--- src/rtl/cache_axi_master_if.sv ---
// Memory-side AXI4 bus between the cache burst master and the memory slave.
// Carries the five AXI channels; clock and reset stay outside.
interface cache_axi_master_if #(
   parameter int ADDR_W = 64,
   parameter int DATA_W = 32
);
   logic              ar_valid;
   logic              ar_ready;
   logic [ADDR_W-1:0] ar_addr;
   logic [7:0]        ar_len;
   logic [2:0]        ar_size;
   logic [1:0]        ar_burst;

   logic              r_valid;
   logic              r_ready;
   logic [DATA_W-1:0] r_data;
   logic              r_last;
   logic [1:0]        r_resp;

   logic              aw_valid;
   logic              aw_ready;
   logic [ADDR_W-1:0] aw_addr;
   logic [7:0]        aw_len;
   logic [2:0]        aw_size;
   logic [1:0]        aw_burst;

   logic                w_valid;
   logic                w_ready;
   logic [DATA_W-1:0]   w_data;
   logic [DATA_W/8-1:0] w_strb;
   logic                w_last;

   logic              b_valid;
   logic              b_ready;
   logic [1:0]        b_resp;

   modport master (
      output ar_valid, ar_addr, ar_len, ar_size, ar_burst,
      input  ar_ready,
      input  r_valid, r_data, r_last, r_resp,
      output r_ready,
      output aw_valid, aw_addr, aw_len, aw_size, aw_burst,
      input  aw_ready,
      output w_valid, w_data, w_strb, w_last,
      input  w_ready,
      input  b_valid, b_resp,
      output b_ready
   );

   modport slave (
      input  ar_valid, ar_addr, ar_len, ar_size, ar_burst,
      output ar_ready,
      output r_valid, r_data, r_last, r_resp,
      input  r_ready,
      input  aw_valid, aw_addr, aw_len, aw_size, aw_burst,
      output aw_ready,
      input  w_valid, w_data, w_strb, w_last,
      output w_ready,
      output b_valid, b_resp,
      input  b_ready
   );
endinterface

--- src/rtl/cache_axi_master.sv ---
// AXI4 burst master for the data cache: one INCR burst per line fill or write-back,
// returning the assembled line with a one-cycle completion pulse.
module cache_axi_master #(
   parameter int ADDR_W      = 64,
   parameter int DATA_W      = 32,
   parameter int BLOCK_WORDS = 16
) (
   input  logic                          clk,
   input  logic                          arst,
   input  logic                          i_start_read,
   input  logic                          i_start_write,
   input  logic [ADDR_W-1:0]             i_addr,
   input  logic [BLOCK_WORDS*DATA_W-1:0] i_wdata_block,
   output logic [BLOCK_WORDS*DATA_W-1:0] o_rdata_block,
   output logic                          o_r_last,
   output logic                          o_b_resp,
   output logic                          o_resp_err,
   cache_axi_master_if.master            axi
);

   localparam int OFF   = $clog2(BLOCK_WORDS * DATA_W / 8);
   localparam int CNT_W = $clog2(BLOCK_WORDS);
   localparam logic [CNT_W-1:0]  LEN        = CNT_W'(BLOCK_WORDS - 1);
   localparam logic [ADDR_W-1:0] ALIGN_MASK = {{(ADDR_W-OFF){1'b1}}, {OFF{1'b0}}};

   typedef enum logic [2:0] {IDLE, RD_ADDR, RD_DATA, WR, WR_RESP, DONE} state_t;

   state_t                        state;
   logic [ADDR_W-1:0]             addr_q;
   logic [BLOCK_WORDS*DATA_W-1:0] wblk;
   logic [CNT_W-1:0]              rcnt;
   logic [CNT_W-1:0]              wcnt;
   logic                          err_acc;
   logic                          aw_done;
   logic                          w_done;

   logic r_hs, r_beat_err, aw_hs, w_hs, aw_fin, w_fin;

   assign r_hs       = axi.r_valid & axi.r_ready;
   assign r_beat_err = (axi.r_resp != 2'b00) | (axi.r_last != (rcnt == LEN));
   assign aw_hs      = axi.aw_valid & axi.aw_ready;
   assign w_hs       = axi.w_valid & axi.w_ready;
   // AW and the final W beat may land in the same cycle, or AW may trail all W beats.
   assign aw_fin     = aw_done | aw_hs;
   assign w_fin      = w_done | (w_hs & (wcnt == LEN));

   assign axi.ar_addr  = addr_q;
   assign axi.ar_len   = 8'(BLOCK_WORDS - 1);
   assign axi.ar_size  = 3'($clog2(DATA_W / 8));
   assign axi.ar_burst = 2'b01;
   assign axi.aw_addr  = addr_q;
   assign axi.aw_len   = 8'(BLOCK_WORDS - 1);
   assign axi.aw_size  = 3'($clog2(DATA_W / 8));
   assign axi.aw_burst = 2'b01;
   assign axi.w_data   = wblk[int'(wcnt)*DATA_W +: DATA_W];
   assign axi.w_strb   = '1;
   assign axi.w_last   = (wcnt == LEN);

   // Request payload is captured once at accept so the bus payload stays stable.
   always_ff @(posedge clk) begin
      if (state == IDLE && (i_start_write || i_start_read))
         addr_q <= i_addr & ALIGN_MASK;
      if (state == IDLE && i_start_write)
         wblk <= i_wdata_block;
   end

   always_ff @(posedge clk or posedge arst) begin
      if (arst) begin
         state         <= IDLE;
         axi.ar_valid  <= 1'b0;
         axi.r_ready   <= 1'b0;
         axi.aw_valid  <= 1'b0;
         axi.w_valid   <= 1'b0;
         axi.b_ready   <= 1'b0;
         o_r_last      <= 1'b0;
         o_b_resp      <= 1'b0;
         o_resp_err    <= 1'b0;
         o_rdata_block <= '0;
         rcnt          <= '0;
         wcnt          <= '0;
         err_acc       <= 1'b0;
         aw_done       <= 1'b0;
         w_done        <= 1'b0;
      end else begin
         case (state)
            IDLE: begin
               if (i_start_write) begin
                  state        <= WR;
                  axi.aw_valid <= 1'b1;
                  axi.w_valid  <= 1'b1;
                  wcnt         <= '0;
                  aw_done      <= 1'b0;
                  w_done       <= 1'b0;
                  err_acc      <= 1'b0;
               end else if (i_start_read) begin
                  state        <= RD_ADDR;
                  axi.ar_valid <= 1'b1;
                  rcnt         <= '0;
                  err_acc      <= 1'b0;
               end
            end
            RD_ADDR: begin
               if (axi.ar_ready) begin
                  axi.ar_valid <= 1'b0;
                  axi.r_ready  <= 1'b1;
                  state        <= RD_DATA;
               end
            end
            RD_DATA: begin
               if (r_hs) begin
                  o_rdata_block[int'(rcnt)*DATA_W +: DATA_W] <= axi.r_data;
                  rcnt    <= rcnt + 1'b1;
                  err_acc <= err_acc | r_beat_err;
                  if (rcnt == LEN) begin
                     axi.r_ready <= 1'b0;
                     o_r_last    <= 1'b1;
                     o_resp_err  <= err_acc | r_beat_err;
                     state       <= DONE;
                  end
               end
            end
            WR: begin
               if (aw_hs) begin
                  axi.aw_valid <= 1'b0;
                  aw_done      <= 1'b1;
               end
               if (w_hs) begin
                  wcnt <= wcnt + 1'b1;
                  if (wcnt == LEN) begin
                     axi.w_valid <= 1'b0;
                     w_done      <= 1'b1;
                  end
               end
               if (aw_fin && w_fin) begin
                  axi.b_ready <= 1'b1;
                  state       <= WR_RESP;
               end
            end
            WR_RESP: begin
               if (axi.b_valid) begin
                  axi.b_ready <= 1'b0;
                  o_b_resp    <= 1'b1;
                  o_resp_err  <= err_acc | (axi.b_resp != 2'b00);
                  state       <= DONE;
               end
            end
            DONE: begin
               // Requests are still held high here; returning to IDLE without sampling them
               // prevents a duplicate burst.
               o_r_last   <= 1'b0;
               o_b_resp   <= 1'b0;
               o_resp_err <= 1'b0;
               aw_done    <= 1'b0;
               w_done     <= 1'b0;
               state      <= IDLE;
            end
            default: state <= IDLE;
         endcase
      end
   end

endmodule
--- src/flat_wrapper.sv ---
// flat-port wrapper written by rule: the top's interface ports become plain ports
module cache_axi_master_flat 
#(
   parameter int ADDR_W      = 64,
   parameter int DATA_W      = 32,
   parameter int BLOCK_WORDS = 16
)
  (clk, arst, i_start_read, i_start_write, i_addr, i_wdata_block, o_rdata_block, o_r_last, o_b_resp, o_resp_err, axi_ar_valid, axi_ar_addr, axi_ar_len, axi_ar_size, axi_ar_burst, axi_ar_ready, axi_r_valid, axi_r_data, axi_r_last, axi_r_resp, axi_r_ready, axi_aw_valid, axi_aw_addr, axi_aw_len, axi_aw_size, axi_aw_burst, axi_aw_ready, axi_w_valid, axi_w_data, axi_w_strb, axi_w_last, axi_w_ready, axi_b_valid, axi_b_resp, axi_b_ready);
  cache_axi_master_if #(.ADDR_W(ADDR_W), .DATA_W(DATA_W)) axi_i ();
  input  logic clk;
  input  logic arst;
  input  logic i_start_read;
  input  logic i_start_write;
  input  logic [ADDR_W-1:0] i_addr;
  input  logic [BLOCK_WORDS*DATA_W-1:0] i_wdata_block;
  output logic [BLOCK_WORDS*DATA_W-1:0] o_rdata_block;
  output logic o_r_last;
  output logic o_b_resp;
  output logic o_resp_err;
  output wire logic [$bits(axi_i.ar_valid)-1:0] axi_ar_valid;
  output wire logic [$bits(axi_i.ar_addr)-1:0] axi_ar_addr;
  output wire logic [$bits(axi_i.ar_len)-1:0] axi_ar_len;
  output wire logic [$bits(axi_i.ar_size)-1:0] axi_ar_size;
  output wire logic [$bits(axi_i.ar_burst)-1:0] axi_ar_burst;
  input wire logic [$bits(axi_i.ar_ready)-1:0] axi_ar_ready;
  input wire logic [$bits(axi_i.r_valid)-1:0] axi_r_valid;
  input wire logic [$bits(axi_i.r_data)-1:0] axi_r_data;
  input wire logic [$bits(axi_i.r_last)-1:0] axi_r_last;
  input wire logic [$bits(axi_i.r_resp)-1:0] axi_r_resp;
  output wire logic [$bits(axi_i.r_ready)-1:0] axi_r_ready;
  output wire logic [$bits(axi_i.aw_valid)-1:0] axi_aw_valid;
  output wire logic [$bits(axi_i.aw_addr)-1:0] axi_aw_addr;
  output wire logic [$bits(axi_i.aw_len)-1:0] axi_aw_len;
  output wire logic [$bits(axi_i.aw_size)-1:0] axi_aw_size;
  output wire logic [$bits(axi_i.aw_burst)-1:0] axi_aw_burst;
  input wire logic [$bits(axi_i.aw_ready)-1:0] axi_aw_ready;
  output wire logic [$bits(axi_i.w_valid)-1:0] axi_w_valid;
  output wire logic [$bits(axi_i.w_data)-1:0] axi_w_data;
  output wire logic [$bits(axi_i.w_strb)-1:0] axi_w_strb;
  output wire logic [$bits(axi_i.w_last)-1:0] axi_w_last;
  input wire logic [$bits(axi_i.w_ready)-1:0] axi_w_ready;
  input wire logic [$bits(axi_i.b_valid)-1:0] axi_b_valid;
  input wire logic [$bits(axi_i.b_resp)-1:0] axi_b_resp;
  output wire logic [$bits(axi_i.b_ready)-1:0] axi_b_ready;
  assign axi_ar_valid = axi_i.ar_valid;
  assign axi_ar_addr = axi_i.ar_addr;
  assign axi_ar_len = axi_i.ar_len;
  assign axi_ar_size = axi_i.ar_size;
  assign axi_ar_burst = axi_i.ar_burst;
  assign axi_i.ar_ready = axi_ar_ready;
  assign axi_i.r_valid = axi_r_valid;
  assign axi_i.r_data = axi_r_data;
  assign axi_i.r_last = axi_r_last;
  assign axi_i.r_resp = axi_r_resp;
  assign axi_r_ready = axi_i.r_ready;
  assign axi_aw_valid = axi_i.aw_valid;
  assign axi_aw_addr = axi_i.aw_addr;
  assign axi_aw_len = axi_i.aw_len;
  assign axi_aw_size = axi_i.aw_size;
  assign axi_aw_burst = axi_i.aw_burst;
  assign axi_i.aw_ready = axi_aw_ready;
  assign axi_w_valid = axi_i.w_valid;
  assign axi_w_data = axi_i.w_data;
  assign axi_w_strb = axi_i.w_strb;
  assign axi_w_last = axi_i.w_last;
  assign axi_i.w_ready = axi_w_ready;
  assign axi_i.b_valid = axi_b_valid;
  assign axi_i.b_resp = axi_b_resp;
  assign axi_b_ready = axi_i.b_ready;
  cache_axi_master #(.ADDR_W(ADDR_W), .DATA_W(DATA_W), .BLOCK_WORDS(BLOCK_WORDS)) u_core (.clk(clk), .arst(arst), .i_start_read(i_start_read), .i_start_write(i_start_write), .i_addr(i_addr), .i_wdata_block(i_wdata_block), .o_rdata_block(o_rdata_block), .o_r_last(o_r_last), .o_b_resp(o_b_resp), .o_resp_err(o_resp_err), .axi(axi_i));
endmodule
--- config.mk ---
export PLATFORM = ihp-sg13g2
export DESIGN_NAME = cache_axi_master_flat
export DESIGN_NICKNAME = d
export VERILOG_FILES = /design/src/rtl/cache_axi_master_if.sv /design/src/rtl/cache_axi_master.sv /design/src/flat_wrapper.sv
export SDC_FILE = /design/constraint.sdc
export NUM_CORES = 1
export LEC_CHECK = 0
export ABC_AREA = 1
export BUFFER_PORTS_ARGS = -buffer_cell sg13g2_buf_1
export CELL_PAD_IN_SITES_DETAIL_PLACEMENT = 0
export CELL_PAD_IN_SITES_GLOBAL_PLACEMENT = 1
export CORE_UTILIZATION = 43
export CTS_CLUSTER_DIAMETER = 150
export DETAILED_ROUTE_END_ITERATION = 10
export MAX_ROUTING_LAYER = Metal4
export PLACE_DENSITY = 0.89
export SETUP_SLACK_MARGIN = 0.5
export SYNTH_ARGS = -nofsm -noshare
export SYNTH_HDL_FRONTEND = slang
export SYNTH_SLANG_ARGS = --single-unit
--- constraint.sdc ---
create_clock -name clk -period 11.6 [get_ports clk]
set_input_delay 1.16 -clock clk [delete_from_list [all_inputs] [get_ports clk]]
set_output_delay 1.16 -clock clk [all_outputs]
set_load 0.1 [all_outputs]
==> impl_metrics.env, run 1 <==
export IMPL_status="finished, violations left"
export IMPL_violations="fanout limit"
export IMPL_drtPass1Iterations=5
export IMPL_cp_slowest_cell="buf_1"
export IMPL_finalWorstSetupSlack_ns=7.031
export IMPL_cts_resized_gates=0
export IMPL_cp_max_fo=8
export IMPL_drt_vias_per_instance=6.024
export IMPL_place_ws_ns=7.494
export IMPL_wire_per_inst_um=39.42
export IMPL_core_um2=200600
export IMPL_vias=40280
export IMPL_synth_seq_cells=1104
export IMPL_cts_htree_levels=5
export IMPL_ir_drop_v=0.003908
export IMPL_p_leak_uw=6.438
export IMPL_gp_congestion=0.8059
export IMPL_overflow=0
export IMPL_dieArea_um2=235600
export IMPL_synth_area_leaders="dfrbpq_1 (62%), mux2_1 (9.3%), o21ai_1 (7.9%), nand2_1 (7.1%), a21oi_1 (2.4%)"
export IMPL_crit_type="flip-flop to output pin"
export IMPL_synth_comb_area_leader="simple AND/OR/NAND/NOR gates"
export IMPL_port_buffer_count=1284
export IMPL_tap_cells=0
export IMPL_detail_route_antenna_nets=0
export IMPL_whs_ns=0.2856
export IMPL_synth_top_area_cell="dfrbpq_1"
export IMPL_metal4_length_mm=12.82
export IMPL_drv_fanout=1
export IMPL_drc_errors=0
export IMPL_area_growth_pct=25.16
export IMPL_finalWirelength_mm=263.6
export IMPL_multi_input_area_um2=26990
export IMPL_initial_core_util=0.4348
export IMPL_synth_area_um2=87220
export IMPL_muxShareOfSynthArea=0.09340
export IMPL_clock_sinks=1104
export IMPL_netlist_area_leader_share=0.6201
export IMPL_dp_cells=6467
export IMPL_cts_tree="built"
export IMPL_placed_cell_area_um2=99990
export IMPL_crit_top_cell="buf_1"
export IMPL_worstPathArrival_ns=3.41
export IMPL_dp_hpwl_mm=220.0
export IMPL_clk_pin_slew_ns=0.02
export IMPL_rows=118
export IMPL_tns_ns=0
export IMPL_final_area_um2=109200
export IMPL_finalCriticalPeriod_ns=4.569
export IMPL_seq_area_um2=54080
export IMPL_post_cts_setup_buffers=0
export IMPL_yosys_area_share_simple=0.1086
export IMPL_stdcell_count=6687
export IMPL_setup_viol=0
export IMPL_hold_path_class="flip-flop to flip-flop"
export IMPL_synth_cell_types=28
export IMPL_final_nets=7279
export IMPL_io_pins=1333
export IMPL_syn_inst=4492
export IMPL_grt_max_degree=17
export IMPL_grt_usage=0.1919
export IMPL_die_w_um=485.4
export IMPL_relSlewSlack=0.7154
export IMPL_worstPathRequired_ns=10.44
export IMPL_clk_path_buf_depth=4
export IMPL_fmax_mhz=218.9
export IMPL_synth_xor_area_share=0
export IMPL_synth_compound_area_frac=0.1073
export IMPL_rsz0062_at_grt="false"
export IMPL_ys_warn_count=1
export IMPL_metal2Wirelength_mm=123.2
export IMPL_slew_violations=0
export IMPL_cp_start_kind="flip-flop"
export IMPL_yosysSeqAreaShare=0.6201
export IMPL_grt_pass1_wl_mm=362.2
export IMPL_worst_pin_slew_ns=0.7137
export IMPL_max_cap_violations=0
export IMPL_grt_pass1_vias=40430
export IMPL_root_buffer="buf_16"
export IMPL_endpoint_kind="output pin"
export IMPL_p_per_area_nw_per_um2=144.1
export IMPL_drive_gt1_frac=0.03539
export IMPL_hold_viol=0
export IMPL_highest_layer="Metal4"
export IMPL_drtIter0Drc=3117
export IMPL_cts_made_buffers=188
export IMPL_wl_metal3_mm=127.6
export IMPL_hold_buffers=0
export IMPL_antenna_found_initial=28
export IMPL_die_h_um=485.4
export IMPL_clk_latency_ns=0.42
export IMPL_fillers=10580
export IMPL_critPathMaxStageDelay_ns=0.38
export IMPL_fin_crit_sh=0.3939
export IMPL_avgSynthCellArea_um2=19.42
export IMPL_fin_worst_skew_ns=0.01368
export IMPL_path_cells="buf_1 > buf_1 > buf_1 > buf_1 > buf_1 > buf_1 > buf_1 > buf_1 > buf_1 > nand2_1 > nand3_1 > nand4_1 > nand2_1 > buf_1"
==> Yosys cell counts, drive strengths merged <==
library cell,instances
dfrbpq,1104
nand2,859
o21ai,759
mux2,449
buf,419
inv,269
a21oi,234
nor2,139
nand3,104
nand2b,50
nand4,50
a22oi,28
nor3,14
nor2b,7
a21o,4
and2,1
tiehi,1
tielo,1
==> per-layer routing <==
layer	up-vias	GRT usage
Metal5	-	-
Metal4	0	0.004631
Metal3	1429	0.2427
Metal2	19270	0.3160
Metal1	19590	-
==> where the power goes <==
group	total (µW)	switching [µW]	internal, µW
clock network	3740	1220	2510
registers	7310	464	6840
logic	4690	3460	1220
==> placed cells by master (no fill, tap or decap), types with 131 or more instances in the layout <==
master | Yosys | routed
nand2_1 | 848 | 848
mux2_1 | 449 | 449
a21oi_1 | 234 | 234
o21ai_1 | 759 | 759
nor2_1 | 131 | 131
buf_1 | 171 | 1784
buf_16 | 2 | 200
tiehi | 1 | 586
inv_1 | 256 | 256
dfrbpq_1 | 1104 | 1104
==> per-stage QoR <==
step | total power [µW] | utilization
2_1_floorplan | 10970 | -
6_report | 15730 | 0.5442
3_5_place_dp | 11990 | 0.4984
4_1_cts | 15700 | 0.5437
3_3_place_gp | 11900 | 0.4984
5_1_grt | 16220 | 0.5442
==> logic make-up (layout without fill, tap and decap cells) <==
logic type             after synthesis  in the layout
AO/OA/AOI/OAI                     1025           1025
buffers and inverters              688           2254
flip-flops                        1104           1104
multiplexers                       449            449
other                                2            631
AND/OR/NAND/NOR                   1224           1224
==> area by class of cell <==
cell class                 instances  area share
clock inverter                     1  0.00006648
multi-input combinational       2698      0.2472
tie                              612     0.04068
antenna                           19   0.0009473
clock buffer                     200     0.08310
timing repair buffer            1784      0.1186
sequential                      1104      0.4954
inverter                         269     0.01403
==> worst paths after layout <==
check	start	to	slack, ns	depth (start not counted)
setup / recovery	u_core.wcnt[2]	axi_w_data[26]	7.03	14
hold / removal	u_core.o_rdata_block[5]	u_core.o_rdata_block[5]	0.29	2
setup reg to reg	u_core.state[1]	u_core.wblk[201]	8.82	11
hold reg to reg	u_core.o_rdata_block[5]	u_core.o_rdata_block[5]	0.29	2
max in group asynchronous	arst	u_core.o_rdata_block[145]	8.35	11
min in group asynchronous	arst	u_core.o_rdata_block[101]	1.10	2
==> sequential cells by signal (all words and copies together), names as in the netlist <==
name and cells:
u_core.state 3, u_core.axi.ar_addr 58, u_core.o_resp_err 1, u_core.rcnt 4
u_core.axi.aw_valid 1, u_core.o_rdata_block 512, u_core.err_acc 1, u_core.axi.r_ready 1
u_core.o_r_last 1, u_core.wblk 512, u_core.w_done 1, u_core.o_b_resp 1
u_core.axi.ar_valid 1, u_core.wcnt 4, u_core.axi.b_ready 1, u_core.aw_done 1
u_core.axi.w_valid 1
==> critical path: cells and delay by family (launching register included) <==
kind | cells | cell delay [ns]
buf+inv | 10 | 2.38
simple gates | 4 | 0.42
flops | 1 | 0.18
No activity file was read; power rests on OpenSTA's default activity.
==> run 2: changes to the inputs <==
--- a/config.mk
+++ b/config.mk
@@ -9,11 +9,11 @@
 export BUFFER_PORTS_ARGS = -buffer_cell sg13g2_buf_1
 export CELL_PAD_IN_SITES_DETAIL_PLACEMENT = 0
 export CELL_PAD_IN_SITES_GLOBAL_PLACEMENT = 1
-export CORE_UTILIZATION = 43
+export CORE_UTILIZATION = 39
 export CTS_CLUSTER_DIAMETER = 150
 export DETAILED_ROUTE_END_ITERATION = 10
 export MAX_ROUTING_LAYER = Metal4
-export PLACE_DENSITY = 0.89
+export PLACE_DENSITY = 0.85
 export SETUP_SLACK_MARGIN = 0.5
 export SYNTH_ARGS = -nofsm -noshare
 export SYNTH_HDL_FRONTEND = slang
==> constraint.sdc (replaced) <==
create_clock -name clk -period 3.9 [get_ports clk]
set_input_delay 0.39 -clock clk [delete_from_list [all_inputs] [get_ports clk]]
set_output_delay 0.39 -clock clk [all_outputs]
set_load 0.1 [all_outputs]
==> impl_metrics.env, run 2 (same netlist as run 1, synthesis figures left out) <==
export IMPL_cp_slowest_cell="nand4_1"
export IMPL_dp_hpwl_mm=223.9
export IMPL_critPathMaxStageDelay_ns=0.46
export IMPL_p_int_uw=31520
export IMPL_port_buffer_count=1284
export IMPL_swShare=0.3274
export IMPL_power_frac_clock=0.236
export IMPL_clk_path_buf_depth=4
export IMPL_switching_power_uw=15350
export IMPL_hold_viol=0
export IMPL_rsz0062_at_grt="false"
export IMPL_grt_max_degree=17
export IMPL_grt_usage=0.1764
export IMPL_multi_input_area_um2=26990
export IMPL_metal4_length_mm=10.53
export IMPL_hold_path_class="input port to flip-flop"
export IMPL_area_growth_pct=25.45
export IMPL_final_nets=7287
export IMPL_slew_violations=0
export IMPL_violations="fanout limit"
export IMPL_antenna_found_initial=39
export IMPL_cp_start_kind="flip-flop"
export IMPL_worstPathArrival_ns=2.70
export IMPL_path_cells="buf_1 > buf_1 > buf_1 > buf_1 > buf_1 > nand2_1 > inv_1 > a21oi_1 > a22oi_1 > nand4_1 > nand2_1 > buf_2"
export IMPL_clk_pin_slew_ns=0.03
export IMPL_p_leak_uw=7.685
export IMPL_worst_pin_slew_ns=0.8269
export IMPL_drive_gt1_frac=0.03999
export IMPL_max_cap_violations=0
export IMPL_drtPass1Iterations=5
export IMPL_initial_core_util=0.3940
export IMPL_detail_route_antenna_nets=0
export IMPL_cts_htree_levels=5
export IMPL_relSlewSlack=0.6702
export IMPL_endpoint_kind="output pin"
export IMPL_fmax_mhz=323.5
export IMPL_stdcell_count=6712
export IMPL_metal2Wirelength_mm=125.4
export IMPL_finalWorstSetupSlack_ns=0.8092
export IMPL_worstPathRequired_ns=3.51
export IMPL_rows=124
export IMPL_crit_top_cell="buf_1"
export IMPL_dp_cells=6475
export IMPL_wl_metal3_mm=131.0
export IMPL_clk_latency_ns=0.42
export IMPL_die_h_um=507.9
export IMPL_grt_pass1_wl_mm=362.3
export IMPL_wire_per_inst_um=39.78
export IMPL_io_pins=1333
export IMPL_pwr_share_comb=0.299
export IMPL_seqPwrFrac=0.465
export IMPL_tns_ns=0
export IMPL_hold_buffers=0
export IMPL_placed_cell_area_um2=100200
export IMPL_setup_viol=0
export IMPL_cts_made_buffers=188
export IMPL_overflow=0
export IMPL_root_buffer="buf_16"
export IMPL_seq_area_um2=54080
export IMPL_drc_errors=0
export IMPL_place_ws_ns=1.141
export IMPL_p_per_area_nw_per_um2=428.4
export IMPL_drtIter0Drc=2683
export IMPL_final_area_um2=109400
export IMPL_total_power_uw=46870
export IMPL_cts_resized_gates=0
export IMPL_finalCriticalPeriod_ns=3.091
export IMPL_cp_max_fo=8
export IMPL_drv_fanout=1
export IMPL_drt_vias_per_instance=5.947
export IMPL_vias=39920
export IMPL_clock_sinks=1104
export IMPL_fillers=12390
export IMPL_ir_drop_v=0.01275
export IMPL_grt_pass1_vias=40010
export IMPL_crit_type="flip-flop to output pin"
export IMPL_fin_worst_skew_ns=0.01873
export IMPL_cts_tree="built"
export IMPL_layout_common_cells="buf_1 (1764), dfrbpq_1 (1104), nand2_1 (847)"
export IMPL_status="finished, violations left"
export IMPL_post_cts_setup_buffers=0
export IMPL_layout_commonest_cell="buf_1"
export IMPL_fin_crit_sh=0.7925
export IMPL_dieArea_um2=258000
export IMPL_gp_congestion=0.7979
export IMPL_die_w_um=507.9
export IMPL_finalWirelength_mm=267.0
export IMPL_tap_cells=0
export IMPL_core_um2=221400
-- run 2: cell types whose count changed in the layout (fill, tap and decap cells not counted), sizes merged --
cell / previous run / this run
buf: 1984 / 1991
inv: 270 / 272
antennanp: 19 / 35
-- run 2: critical path: cells and delay by family, from the launching register on --
family	cells	cell delay, ns
buffers and inverters	7	1.29
AND/OR/NAND/NOR	3	0.69
flip-flops	1	0.17
AO/OA/AOI/OAI	2	0.12
-- run 2: metrics by stage --
| step | util | hold WS, ns |
|---|---|---|
| after floorplan | - | 0.2709 |
| after global placement | 0.4525 | 0.2706 |
| after detailed placement | 0.4525 | 0.2791 |
| after CTS | 0.4933 | 0.01776 |
| after global routing | 0.4942 | 0.02874 |
| final | 0.4943 | 0.1357 |
-- run 2: power by group through the flow --
stage,Combinational (µW),Clock [µW],Sequential [µW]
6_report,14000,11100,21800
5_1_grt,14800,11500,22000
4_1_cts,14000,11100,21800
3_5_place_dp,13900,0,21900
3_3_place_gp,13800,0,21800
2_1_floorplan,8000,0,24500
-- run 2: worst paths after layout --
path | start | slack, ns | endpoint | cells past startpoint
max | u_core.wcnt[2] | 0.81 | axi_w_data[14] | 12
min | i_wdata_block[327] | 0.14 | u_core.wblk[327] | 3
max reg2reg | u_core.state[0] | 1.64 | u_core.o_rdata_block[35] | 11
min reg2reg | u_core.o_rdata_block[118] | 0.29 | u_core.o_rdata_block[118] | 2
max in group asynchronous | arst | 2.42 | u_core.o_rdata_block[5] | 7
min in group asynchronous | arst | 0.42 | u_core.o_rdata_block[507] | 3
-- run 2: area by class of cell --
cell class,instances,area share
antenna,35,0.001741
clock inverter,3,0.0002321
sequential,1104,0.4943
tie,612,0.04059
clock buffer,199,0.08249
inverter,269,0.01404
multi-input combinational,2698,0.2467
timing repair buffer,1792,0.1200
-- run 2: layer usage --
metal | GRT usage | part of all wire | vias up
Metal5 | - | 0 | -
Metal4 | 0.005095 | 0.039 | 0
Metal3 | 0.2266 | 0.49 | 1158
Metal2 | 0.2855 | 0.47 | 19150
Metal1 | - | - | 19610
==> run 3: changes to the inputs <==
==> constraint.sdc (replaced) <==
create_clock -name clk -period 2.6 [get_ports clk]
set_input_delay 0.26 -clock clk [delete_from_list [all_inputs] [get_ports clk]]
set_output_delay 0.26 -clock clk [all_outputs]
set_load 0.1 [all_outputs]
==> impl_metrics.env, run 3 (same netlist as run 1, synthesis figures left out) <==
export IMPL_finalWirelength_mm=291.5
export IMPL_slew_violations=0
export IMPL_p_leak_uw=7.268
export IMPL_status="finished, violations left"
export IMPL_setup_viol=0
export IMPL_antenna_found_initial=24
export IMPL_cp_start_kind="flip-flop"
export IMPL_detail_route_antenna_nets=0
export IMPL_violations="fanout limit"
export IMPL_io_pins=1333
export IMPL_grt_pass1_wl_mm=397.4
export IMPL_rr_worst_depth=11
export IMPL_p_per_area_nw_per_um2=609.6
export IMPL_seq_area_um2=54090
export IMPL_cts_tree="built"
export IMPL_rows=124
export IMPL_worst_pin_slew_ns=0.7452
export IMPL_r2r_start="u_core.state[0]"
export IMPL_vias=44330
export IMPL_rsz0062_at_grt="true"
export IMPL_multi_input_area_um2=27250
export IMPL_reg2reg_to="u_core.o_rdata_block[229]"
export IMPL_clock_sinks=1104
export IMPL_max_cap_violations=0
export IMPL_grt_pass1_vias=43850
export IMPL_tns_ns=0
export IMPL_overflow=0
export IMPL_final_nets=7932
export IMPL_hold_path_class="input port to flip-flop"
export IMPL_drive_gt1_frac=0.07141
export IMPL_die_h_um=507.9
export IMPL_setup_worst_path_end="axi_w_data[17]"
export IMPL_fin_crit_sh=0.8815
export IMPL_grt_usage=0.1911
export IMPL_endpoint_kind="output pin"
export IMPL_area_growth_pct=39.67
export IMPL_timing_reg2reg_setup_slack_ns=0.58
export IMPL_drtIter0Drc=3218
export IMPL_root_buffer="buf_16"
export IMPL_drt_vias_per_instance=6.033
export IMPL_layout_commonest_cell="buf_1"
export IMPL_finalCriticalPeriod_ns=2.292
export IMPL_setup_worst_path_start="u_core.wcnt[2]"
export IMPL_dieArea_um2=258000
export IMPL_clk_path_buf_depth=4
export IMPL_fmax_mhz=436.3
export IMPL_worstPathRequired_ns=2.34
export IMPL_gp_congestion=0.7989
export IMPL_wire_per_inst_um=39.68
export IMPL_final_util=0.5503
export IMPL_clk_latency_ns=0.42
export IMPL_drc_errors=0
export IMPL_whs_ns=0.06532
export IMPL_layout_common_cells="buf_1 (1682), dfrbpq_1 (1100), nand2_1 (815)"
export IMPL_dp_hpwl_mm=226.6
export IMPL_tap_cells=0
export IMPL_drv_fanout=1
export IMPL_crit_type="flip-flop to output pin"
export IMPL_cp_max_fo=8
export IMPL_drtPass1Iterations=5
export IMPL_total_power_uw=74260
export IMPL_relSlewSlack=0.7028
export IMPL_hold_viol=0
export IMPL_port_buffer_count=1284
export IMPL_finalWorstSetupSlack_ns=0.3081
export IMPL_initial_core_util=0.3940
export IMPL_place_ws_ns=0.3027
export IMPL_fillers=11210
export IMPL_die_w_um=507.9
export IMPL_clk_pin_slew_ns=0.02
export IMPL_grt_max_degree=17
export IMPL_fin_worst_skew_ns=0.01925
export IMPL_worstPathArrival_ns=2.03
export IMPL_cts_made_buffers=189
export IMPL_ir_drop_v=0.03185
export IMPL_core_um2=221400
export IMPL_cts_htree_levels=5
## run 3: cell count changes in the layout (fill, tap and decap cells not counted), sizes merged
| cell | change |
|---|---|
| dlygate4sd3 | +543 |
| buf | +106 |
| antennanp | -12 |
| inv | -2 |
## run 3: cell type report
| class | instances | area share |
|---|---|---|
| clock buffers | 204 | 0.07578 |
| diodes | 23 | 0.001028 |
| clock inverters | 1 | 0.00005958 |
| repair buffers | 2436 | 0.2061 |
| multi-input cells | 2698 | 0.2237 |
| flip-flops and latches | 1104 | 0.4440 |
| tie cells | 612 | 0.03646 |
| inverters | 269 | 0.01293 |
## run 3: how the worst min path moves through the flow
stage	start	to	cells after the start
floorplan	u_core.aw_done	u_core.aw_done	2
global placement	u_core.o_b_resp	u_core.o_b_resp	2
detailed placement	u_core.o_rdata_block[359]	u_core.o_rdata_block[359]	2
CTS	axi_ar_ready	u_core.axi.ar_valid	3
global route	i_wdata_block[102]	u_core.wblk[102]	2
finish	i_wdata_block[171]	u_core.wblk[171]	3
## run 3: critical path, stage by stage (launching register included)
cell and delay (ns):
dfrbpq_2 0.23, inv_8 0.05, buf_2 0.08, buf_8 0.07, buf_8 0.07, buf_8 0.08, buf_8 0.08, buf_8 0.08
nand2b_1 0.04, o21ai_1 0.05, a22oi_1 0.09, nand4_1 0.41, nand2_2 0.15, buf_8 0.14
## run 3: stage by stage
step / cell area, µm² / cells
2_1_floorplan: 91660 / 5102
3_3_place_gp: 101300 / 6540
3_5_place_dp: 101300 / 6541
4_1_cts: 120400 / 7303
5_1_grt: 121800 / 7345
6_report: 121800 / 7347
## run 3: routing by layer
metal / global-route usage / routed length (µm) / vias up
Metal5: - / 0 / -
Metal4: 0.008925 / 17320 / 0
Metal3: 0.2299 / 133600 / 1948
Metal2: 0.3250 / 140600 / 21480
Metal1: - / - / 20900
## run 3: where the power goes
group          switching (µW)  internal (µW)
Combinational           16400           8080
Clock                    5570          11400
Sequential               2300          30500
Total                   24200          50000
## run 3: repair_timing
item,4_1_cts,5_1_grt
pin swaps,58,77
hold endpoints to repair,538,6
hold buffers,537,6
endpoints found under the setup margin,32,107
gates resized for setup,213,133
setup buffers,20,15
